`config.mk`:
```
export PLATFORM = asap7
export DESIGN_NAME = mdio_req_arbiter
export DESIGN_NICKNAME = d
export VERILOG_FILES = /design/src/rtl/mdio_ctrl_pkg.sv /design/src/rtl/mdio_rr_arb.sv /design/src/rtl/mdio_req_arbiter.sv
export SDC_FILE = /design/constraint.sdc
export NUM_CORES = 1
export LEC_CHECK = 0
export BUFFER_PORTS_ARGS = -buffer_cell BUFx4_ASAP7_75t_R
export CORE_ASPECT_RATIO = 2
export CORE_MARGIN = 1
export CORE_UTILIZATION = 51
export CORNER = BC
export DETAILED_ROUTE_END_ITERATION = 10
export GPL_TIMING_DRIVEN = 0
export MAX_ROUTING_LAYER = M5
export PLACE_DENSITY = 0.82
export SLEW_MARGIN = 40
export SYNTH_ARGS = -nofsm -noshare
export SYNTH_HDL_FRONTEND = slang
export SYNTH_SLANG_ARGS = --single-unit
```
`constraint.sdc`:
```
# times in ps, capacitances in fF
create_clock -name clk -period 240 [get_ports clk]
set_clock_uncertainty 5 [all_clocks]
set_input_delay 60 -clock clk [delete_from_list [all_inputs] [get_ports clk]]
set_output_delay 60 -clock clk [all_outputs]
set_load 0.5 [all_outputs]
```
`src/rtl/mdio_ctrl_pkg.sv`:
```
// Shared MDIO frame field positions, opcodes and arbiter FSM encoding.
package mdio_ctrl_pkg;

    localparam logic [1:0]  OP_WRITE       = 2'b01;
    localparam logic [1:0]  OP_READ        = 2'b10;
    localparam int unsigned OP_MSB         = 29;
    localparam int unsigned OP_LSB         = 28;
    localparam int unsigned DATA_MSB       = 15;
    localparam int unsigned FRAME_BITS_DEF = 32;

    typedef enum logic [1:0] {
        ST_IDLE   = 2'd0,
        ST_LAUNCH = 2'd1,
        ST_WAIT   = 2'd2,
        ST_DONE   = 2'd3
    } state_t;

endpackage

```
`src/rtl/mdio_rr_arb.sv`:
```
// Round-robin pointer and next-grant select for the MDIO request arbiter.
module mdio_rr_arb #(
    parameter int unsigned N_REQ = 3,
    parameter int unsigned IW    = (N_REQ > 1) ? $clog2(N_REQ) : 1
) (
    input  logic             clk,
    input  logic             rst_n,
    input  logic [N_REQ-1:0] req,
    input  logic             adv,
    input  logic [IW-1:0]    adv_idx,
    output logic             grant_valid,
    output logic [IW-1:0]    grant_idx
);

    logic [IW-1:0] r_ptr;
    int unsigned   w_j;

    // First set request at or above the pointer, wrapping around.
    always_comb begin
        grant_valid = 1'b0;
        grant_idx   = '0;
        w_j         = 0;
        for (int unsigned k = 0; k < N_REQ; k++) begin
            w_j = (32'(r_ptr) + k) % N_REQ;
            if (!grant_valid && req[w_j]) begin
                grant_valid = 1'b1;
                grant_idx   = IW'(w_j);
            end
        end
    end

    always_ff @(posedge clk or negedge rst_n) begin
        if (!rst_n) begin
            r_ptr <= '0;
        end else if (adv) begin
            r_ptr <= (adv_idx == IW'(N_REQ - 1)) ? '0 : adv_idx + IW'(1);
        end
    end

endmodule

```
`src/rtl/mdio_req_arbiter.sv`:
```
// Round-robin sharing of one MDIO transaction generator between N_REQ requesters.
// Optional watchdog abort is built when MDIO_TIMEOUT_EN is defined.
module mdio_req_arbiter
    import mdio_ctrl_pkg::*;
#(
    parameter int unsigned N_REQ          = 3,
    parameter int unsigned FRAME_BITS     = FRAME_BITS_DEF,
    parameter int unsigned TIMEOUT_CYCLES = 4096
) (
    input  logic                 clk,
    input  logic                 reset,
    input  logic [N_REQ-1:0]     req,
    input  logic [32*N_REQ-1:0]  req_frame,
    output logic [N_REQ-1:0]     done,
    output logic [DATA_MSB:0]    rsp_data,
    output logic                 busy,
    output logic                 err,
    output logic                 gen_start,
    output logic [31:0]          gen_t_data,
    input  logic                 gen_mdc,
    input  logic                 gen_data_rdy,
    input  logic [15:0]          gen_rd_data
);

    localparam int unsigned IW = (N_REQ > 1) ? $clog2(N_REQ) : 1;
    localparam int unsigned CW = $clog2(FRAME_BITS + 1);

    if (N_REQ < 2 || N_REQ > 8 || TIMEOUT_CYCLES < 2) begin : g_bad_cfg
        $error("mdio_req_arbiter: unsupported parameter set");
    end

    state_t            r_state;
    logic [IW-1:0]     r_grant;
    logic              r_is_read;
    logic [CW-1:0]     r_edges;
    logic              r_mdc_prev;
    logic [N_REQ-1:0]  r_done;
    logic [DATA_MSB:0] r_rsp;
    logic              r_busy;
    logic              r_start;
    logic [31:0]       r_tdata;

    logic              w_gnt_valid;
    logic [IW-1:0]     w_gnt_idx;
    logic [31:0]       w_sel_frame;
    logic              w_mdc_rise;
    logic              w_adv;
    logic [N_REQ-1:0]  w_onehot;
    logic              w_complete;

    mdio_rr_arb #(.N_REQ(N_REQ), .IW(IW)) u_arb (
        .clk        (clk),
        .rst_n      (reset),
        .req        (req),
        .adv        (w_adv),
        .adv_idx    (r_grant),
        .grant_valid(w_gnt_valid),
        .grant_idx  (w_gnt_idx)
    );

    assign w_sel_frame = req_frame[32*w_gnt_idx +: 32];
    assign w_mdc_rise  = gen_mdc & ~r_mdc_prev;
    assign w_adv       = (r_state == ST_DONE);
    assign w_onehot    = N_REQ'(1) << r_grant;
    // Reads finish only on the generator strobe; everything else counts mdc edges.
    assign w_complete  = r_is_read ? gen_data_rdy
                                   : (w_mdc_rise && r_edges == CW'(FRAME_BITS - 1));

`ifdef MDIO_TIMEOUT_EN
    localparam int unsigned TW = $clog2(TIMEOUT_CYCLES + 1);
    logic [TW-1:0] r_tmo;
    logic          r_err;
    assign err = r_err;
`else
    assign err = 1'b0;
`endif

    always_ff @(posedge clk or negedge reset) begin
        if (!reset) begin
            r_state    <= ST_IDLE;
            r_grant    <= '0;
            r_is_read  <= 1'b0;
            r_edges    <= '0;
            r_mdc_prev <= 1'b0;
            r_done     <= '0;
            r_rsp      <= '0;
            r_busy     <= 1'b0;
            r_start    <= 1'b0;
            r_tdata    <= '0;
`ifdef MDIO_TIMEOUT_EN
            r_tmo      <= '0;
            r_err      <= 1'b0;
`endif
        end else begin
            r_mdc_prev <= gen_mdc;
            case (r_state)
                ST_IDLE: begin
                    if (w_gnt_valid) begin
                        r_tdata   <= w_sel_frame;
                        r_grant   <= w_gnt_idx;
                        r_is_read <= (w_sel_frame[OP_MSB:OP_LSB] == OP_READ);
                        r_busy    <= 1'b1;
                        r_start   <= 1'b1;
                        r_state   <= ST_LAUNCH;
                    end
                end
                ST_LAUNCH: begin
                    r_start <= 1'b0;
                    r_edges <= '0;
`ifdef MDIO_TIMEOUT_EN
                    r_tmo   <= '0;
`endif
                    r_state <= ST_WAIT;
                end
                ST_WAIT: begin
                    if (w_complete) begin
                        r_rsp   <= r_is_read ? gen_rd_data : '0;
                        r_done  <= w_onehot;
                        r_busy  <= 1'b0;
                        r_state <= ST_DONE;
                    end
`ifdef MDIO_TIMEOUT_EN
                    else if (r_tmo == TW'(TIMEOUT_CYCLES - 1)) begin
                        r_rsp   <= '1;
                        r_err   <= 1'b1;
                        r_done  <= w_onehot;
                        r_busy  <= 1'b0;
                        r_state <= ST_DONE;
                    end
`endif
                    else begin
                        if (!r_is_read && w_mdc_rise) begin
                            r_edges <= r_edges + CW'(1);
                        end
`ifdef MDIO_TIMEOUT_EN
                        r_tmo <= r_tmo + TW'(1);
`endif
                    end
                end
                ST_DONE: begin
                    r_done  <= '0;
                    r_rsp   <= '0;
`ifdef MDIO_TIMEOUT_EN
                    r_err   <= 1'b0;
`endif
                    r_state <= ST_IDLE;
                end
                default: r_state <= ST_IDLE;
            endcase
        end
    end

    assign done       = r_done;
    assign rsp_data   = r_rsp;
    assign busy       = r_busy;
    assign gen_start  = r_start;
    assign gen_t_data = r_tdata;

endmodule

```
==> metrics.cfg, run 1 <==
[global_route]
grt_pass1_wl_um=2290
grt_max_degree=68
grt_use_total_pct=14.8
grt_pass1_vias=4840
grt-ovfl-total=0

[hold_path]
min_from=gen_mdc
hold_class=in -> reg

[place]
io_buffer_count=171
routabilityCongestion=0.640
dp_hpwl_um=1180
placedInstanceArea_um2=81.1
dp.cells=751

[timing]
period_share_pct=92.6
post-route-min-period_ps=222
slew_violations=0
rsz0062_at_grt=false
fmax_mhz=4500
max_slew_margin_pct=48.8
finalSetupViolCount=0
tightest_slew_ps=164
finalHoldViolCount=0

[route]
route.detailed.wl_per_inst_um=1.93
drtPass1Iterations=6
finalWirelength_um=1490
drtIter0Drc=134
drc=0
drtAntennaViolNets=0
viasPerCell=6.38
vias=4910

[worst_setup_path]
path_class=reg -> reg
critPathLaunchType=register
startpoint=r_edges[2]
max_stage_delay_ps=53
required_ps=269
critPathSlowestCell=DFFASRHQNx1
r2r-start=r_edges[2]
cp_common_cell=OR4x1
cp.arrival_ps=251
cp-end-kind=register
worstPathMaxFanout=5
path_cells=OR4x1 -> OR4x1 -> AOI21x1 -> BUFx3 -> AND4x1 -> AO21x1

[run]
maxCapViolations=0

[pwr]
p_per_area_nw_per_um2=28200
ir_worst_vdd_v=0.00647
power.leakage_uw=0.0443

[layout]
final_nets=774
num_antenna_cells=0
final_area_um2=83.1
drive_above_1_share_pct=47.4
fillers=619
area_growth_pct=44.4
final_cells=770

[logic_synthesis]
yosysWarnings=1
synth_largest_area_cell=DFFASRHQNx1
syn_area_per_cell_um2=0.142
seq_area_frac_synth_pct=44.1
ys_seq_elements=67
syn_inst=404
synthTopCellsByArea=DFFASRHQNx1 (44%), AO221x1 (7.9%), AO21x1 (7.8%)
async_reset_ff_share_pct=100
synth_area_um2=57.5
synth.distinct_cells=31
synth_flop_cell=DFFASRHQNx1
synth_top_area_share_pct=44.1

[cts]
clock-root-buffer=BUFx4
cts_hold_buf=0
clk_latency_ps=47
ctsHtreeMaxLevel=3
cts.clk_slew.worst_paths_ps=18
cts_tree=done
numClockSinks=67
cts_made_buffers=9
max-clock-path-buffers=2

[run_status]
status=completed

[die]
row_count=55
die_h_um=17.0
fp.dieW_um=9.51
die_area_um2=162
pin_count=173
design.core.area_um2=111
start_util_pct=52.0

-- path summary, 6_finish.rpt --
path | to | slack [ps] | cells past startpoint
max | done[1] | 18 | 6
min | r_mdc_prev | 12 | 1
max reg2reg | done[1] | 18 | 6
min reg2reg | done[1] | 43 | 2
max in group asynchronous | gen_t_data[0] | 160 | 1
min in group asynchronous | r_edges[3] | 18 | 1
-- what timing repair did --
| action | 4_1_cts | 5_1_grt |
|---|---|---|
| setup buffers | 1 | 2 |
| pin swaps | 0 | 1 |
| resized for setup | 0 | 0 |
| endpoints found under the setup margin | 10 | 10 |
-- cells in the final DEF (no fill, tap or decap), types with 5 or more instances in the layout --
cell,instances
BUFx4,180
AND2x4,26
OR3x1,7
BUFx3,5
INVx1,70
TIEHIx1,67
BUFx2,22
AO21x1,51
AO21x2,10
DFFASRHQNx1,67
NAND2x1,8
AOI21x1,5
AND3x1,23
OA211x2,36
AND2x2,12
AO221x1,31
-- worst max-delay path: cells and delay by family (launching register included) --
family                 cells  cell delay, ps
AND/OR/NAND/NOR            3             100
flip-flops                 1              53
AO/OA/AOI/OAI              2              32
buffers and inverters      1              18
-- cell type report --
type	count	area (µm²)	area share, %
Multi-Input combinational cell	236	26.1	31.4
Sequential cell	67	25.4	30.6
Timing Repair Buffer	174	17.7	21.3
Tap cell	110	3.21	3.86
Inverter	70	3.06	3.69
Tie cell	68	2.97	3.58
Buffer	29	2.86	3.44
Clock buffer	9	0.919	1.11
Clock inverter	7	0.816	0.983
-- synth_stat cells, types with 2 or more instances --
cell	n
AND2x2	12
AND2x4	26
AND3x1	23
AND4x1	2
AO21x1	51
AO21x2	10
AO221x1	31
AO22x1	4
AOI21x1	5
BUFx12f	3
BUFx2	22
BUFx3	2
BUFx6f	2
DFFASRHQNx1	67
INVx1	70
NAND2x1	8
NOR2x1	2
OA211x2	36
OA21x2	4
OAI21x1	4
OR2x2	3
OR3x1	7
OR4x1	2
-- kinds of logic after synthesis --
| family | Yosys count | synth area share, % |
|---|---|---|
| other | 2 | 0.152 |
| DFF | 67 | 44.1 |
| buffers and inverters | 99 | 10.3 |
| AOI/OAI and AO/OA | 148 | 29.1 |
| and+or+nand+nor | 88 | 16.3 |
-- layer usage --
| layer | part of all wire, % | wire, µm | track usage (%) |
|---|---|---|---|
| M7 | 0 | 0 | - |
| M6 | 0 | 0 | - |
| M5 | 10 | 150 | 6.81 |
| M4 | 9.4 | 140 | 2.96 |
| M3 | 49 | 734 | 23.3 |
| M2 | 31 | 464 | 22.6 |
-- state kept, by name (all words and copies together), names as in the netlist --
signal,count
busy,1
done,3
gen_start,1
gen_t_data,32
r_edges,6
r_grant,2
r_is_read,1
r_mdc_prev,1
r_state,2
rsp_data,16
u_arb.r_ptr,2
-- stage by stage --
stage | setup slack (ps) | setup TNS (ps) | util [%] | total power, µW | hold WS (ps)
after global routing | 12.8 | 0 | 75.1 | 2420 | 9.46
after floorplan | 18.5 | 0 | - | 1590 | 38.1
final | 17.9 | 0 | 75.1 | 2340 | 11.8
after detailed placement | -7.63 | -177 | 73.3 | 2060 | 42.5
after CTS | 5.19 | 0 | 74.9 | 2340 | 10.9
after global placement | -7.10 | -152 | 73.3 | 2040 | 42.8
-- where the power goes --
group          internal, µW  total (µW)  switching [µW]
Combinational           754        1340             591
Sequential              642         719            77.2
Clock                   109         281             172
(Power assumes the default switching activity.)
==> run 2, diff against run 1 <==
--- a/config.mk
+++ b/config.mk
@@ -14,6 +14,7 @@
 export GPL_TIMING_DRIVEN = 0
 export MAX_ROUTING_LAYER = M5
 export PLACE_DENSITY = 0.82
+export REMOVE_ABC_BUFFERS = 1
 export SLEW_MARGIN = 40
 export SYNTH_ARGS = -nofsm -noshare
 export SYNTH_HDL_FRONTEND = slang
==> run 2 against run 1 <==
First-iteration DRC count is 24% lower; sequential power rose by 3.2%; sequential share of layout area rose by 0.62 points; via count decreased by 2.6%; global-route usage grew 0.14 points; critical path depth unchanged; count of clock-buffer cells in the layout is 4 higher; sequential cell count unchanged.
==> metrics.cfg, run 2 (synthesis results as in run 1) <==
[timing]
fin_hold_ws_ps=13.7  ; +1.94 ps
setup_tns_ps=0  ; unchanged
max_slew_margin_pct=58.6  ; +9.9 points
post-route-min-period_ps=231  ; +9.04 ps
finalSetupViolCount=0  ; unchanged
period_share_pct=96.3  ; +3.8 points
slew_violations=0  ; unchanged
fmax_mhz=4330  ; -3.9%
tightest_slew_ps=132  ; -31.6 ps
fin_ws_ps=8.84  ; -9.04 ps
finalHoldViolCount=0  ; unchanged
rsz0062_at_grt=false

[run]
maxCapViolations=0  ; unchanged

[layout]
final_nets=751  ; -3.0%
final_cells=747  ; -3.0%
final_common_cell=BUFx4
area_growth_pct=41.5
largest_register_ffs=32  ; unchanged
num_antenna_cells=0  ; unchanged
final_area_um2=81.4  ; -2.0%
fillers=608  ; -1.8%
layout_common_cells=BUFx4 (180), INVx1 (68), DFFASRHQNx1 (67), TIEHIx1 (67), AO21x1 (49)
drive_above_1_share_pct=46.2  ; -1.3 points

[place]
io_buffer_count=171  ; unchanged
dp.cells=723  ; -3.7%
dp_hpwl_um=1120  ; -5.2%
post-place-ws_ps=-73.4  ; -65.8 ps
placedInstanceArea_um2=78.4  ; -3.3%
routabilityCongestion=0.607  ; -5.2%

[pwr]
p_per_area_nw_per_um2=28600  ; +1.3%
combPwrFrac_pct=53.8  ; -3.5 points
switching_share_pct=34.7  ; -1.2 points
ir_worst_vdd_v=0.00939  ; +45%
p_sw_uw=807  ; -3.9%
seqPwrFrac_pct=31.9  ; +1.2 points
clockPowerShare_pct=14.3  ; +2.3 points
p_int_uw=1520  ; +1.1%
power.leakage_uw=0.0432  ; -2.4%

[worst_setup_path]
critPathLaunchType=register
rrSetupSlack_ps=9  ; -9 ps
critPathSlowestCell=DFFASRHQNx1
cp.arrival_ps=258  ; +7 ps
max_stage_delay_ps=64  ; +11 ps
worstPathMaxFanout=32  ; +27
cp-end-kind=register
path_class=reg -> reg
path_cells=INVx4 -> AND3x1 -> OA211x2 -> BUFx6f -> AND2x4 -> AO221x1
required_ps=267  ; -2 ps

[die]
die_h_um=17.0  ; unchanged
row_count=55  ; unchanged
fp.dieW_um=9.51  ; unchanged
pin_count=173  ; unchanged
die_area_um2=162  ; unchanged
design.core.area_um2=111  ; unchanged
start_util_pct=52.0  ; unchanged

[route]
drtPass1Iterations=4  ; -2
route.detailed.wl_per_inst_um=1.99  ; +3.1%
drtAntennaViolNets=0  ; unchanged
viasPerCell=6.40  ; +0.37%
drc=0  ; unchanged
finalWirelength_um=1490  ; unchanged
drtIter0Drc=102  ; -24%
vias=4781  ; -2.6%

[global_route]
grt_pass1_vias=4950  ; +2.3%
grt-ovfl-total=0  ; unchanged
grt_pass1_wl_um=2300  ; +0.35%
grt_max_degree=68  ; unchanged
grt_use_total_pct=14.9  ; +0.14 points

[cts]
cts_tree=done
clk_latency_ps=47  ; about the same
ctsHtreeMaxLevel=3  ; unchanged
cts.clk_slew.worst_paths_ps=16  ; about the same
max-clock-path-buffers=2  ; unchanged
cts_hold_buf=0  ; unchanged
clock-root-buffer=BUFx4
cts_made_buffers=9  ; unchanged
numClockSinks=67  ; unchanged

[hold_path]
hold_class=in -> reg

[run_status]
status=completed

==> run 2: cell types whose count changed in the layout (fill, tap and decap cells not counted), sizes merged <==
cell	change
BUF	-20
INV	-3
CKINVDC	-1
OA211	+1
==> run 2: repair_timing <==
| action | CTS | global route |
|---|---|---|
| cloned | 1 | 0 |
| endpoints found under the setup margin | 53 | 40 |
| setup buffers | 7 | 0 |
| gates resized for setup | 5 | 2 |
| pin swaps | 2 | 0 |
==> run 2: final timing paths <==
| kind | startpoint | endpoint | cells past startpoint |
|---|---|---|---|
| min reg2reg | rsp_data[0] | rsp_data[0] | 2 |
| max in group asynchronous | reset | r_mdc_prev | 1 |
| min in group asynchronous | reset | rsp_data[9] | 1 |
| min | gen_mdc | r_mdc_prev | 1 |
| max | u_arb.r_ptr[0] | gen_t_data[24] | 6 |
| max reg2reg | u_arb.r_ptr[0] | gen_t_data[24] | 6 |
==> run 2: cell type report <==
cell class	instances	area, µm²	area share, %
clock inverters	3	0.219	0.269
flip-flops and latches	67	25.4	31.2
clock buffers	13	1.68	2.06
multi-input cells	237	26.3	32.3
repair buffers	179	18.5	22.7
inverters	70	3.12	3.83
well taps	110	3.21	3.94
tie cells	68	2.97	3.65
==> run 2: metal layers <==
metal  global-route usage (%)  routed length [µm]  share of wire [%]  vias up
M1                          -                   -                  -     1804
M2                       18.9                 413                 28     2540
M3                       25.7                 792                 53      310
M4                       3.34                 116                7.8      127
M5                       7.71                 166                 11        0
M6                          -                   0                  0        0
M7                          -                   0                  0        -
==> run 2: stage by stage <==
stage / util (%) / total power [µW]
final: 73.6 / 2330
after global placement: 70.7 / 1950
after detailed placement: 70.8 / 1970
after CTS: 73.5 / 2330
after global routing: 73.6 / 2410
after floorplan: - / 1500
==> run 2: critical path: cells and delay by family, from the launching register on <==
kind / cells / cell delay, ps
buffers and inverters: 2 / 50
AOI/OAI and AO/OA: 2 / 42
and+or+nand+nor: 2 / 48
DFF: 1 / 64
==> run 2: power groups by stage <==
| stage | logic (µW) | clock network, µW | registers, µW |
|---|---|---|---|
| after floorplan | 759 | 0 | 737 |
| after global placement | 1200 | 0 | 747 |
| after detailed placement | 1220 | 0 | 750 |
| after CTS | 1260 | 335 | 742 |
| after global routing | 1310 | 346 | 752 |
| final | 1250 | 333 | 742 |
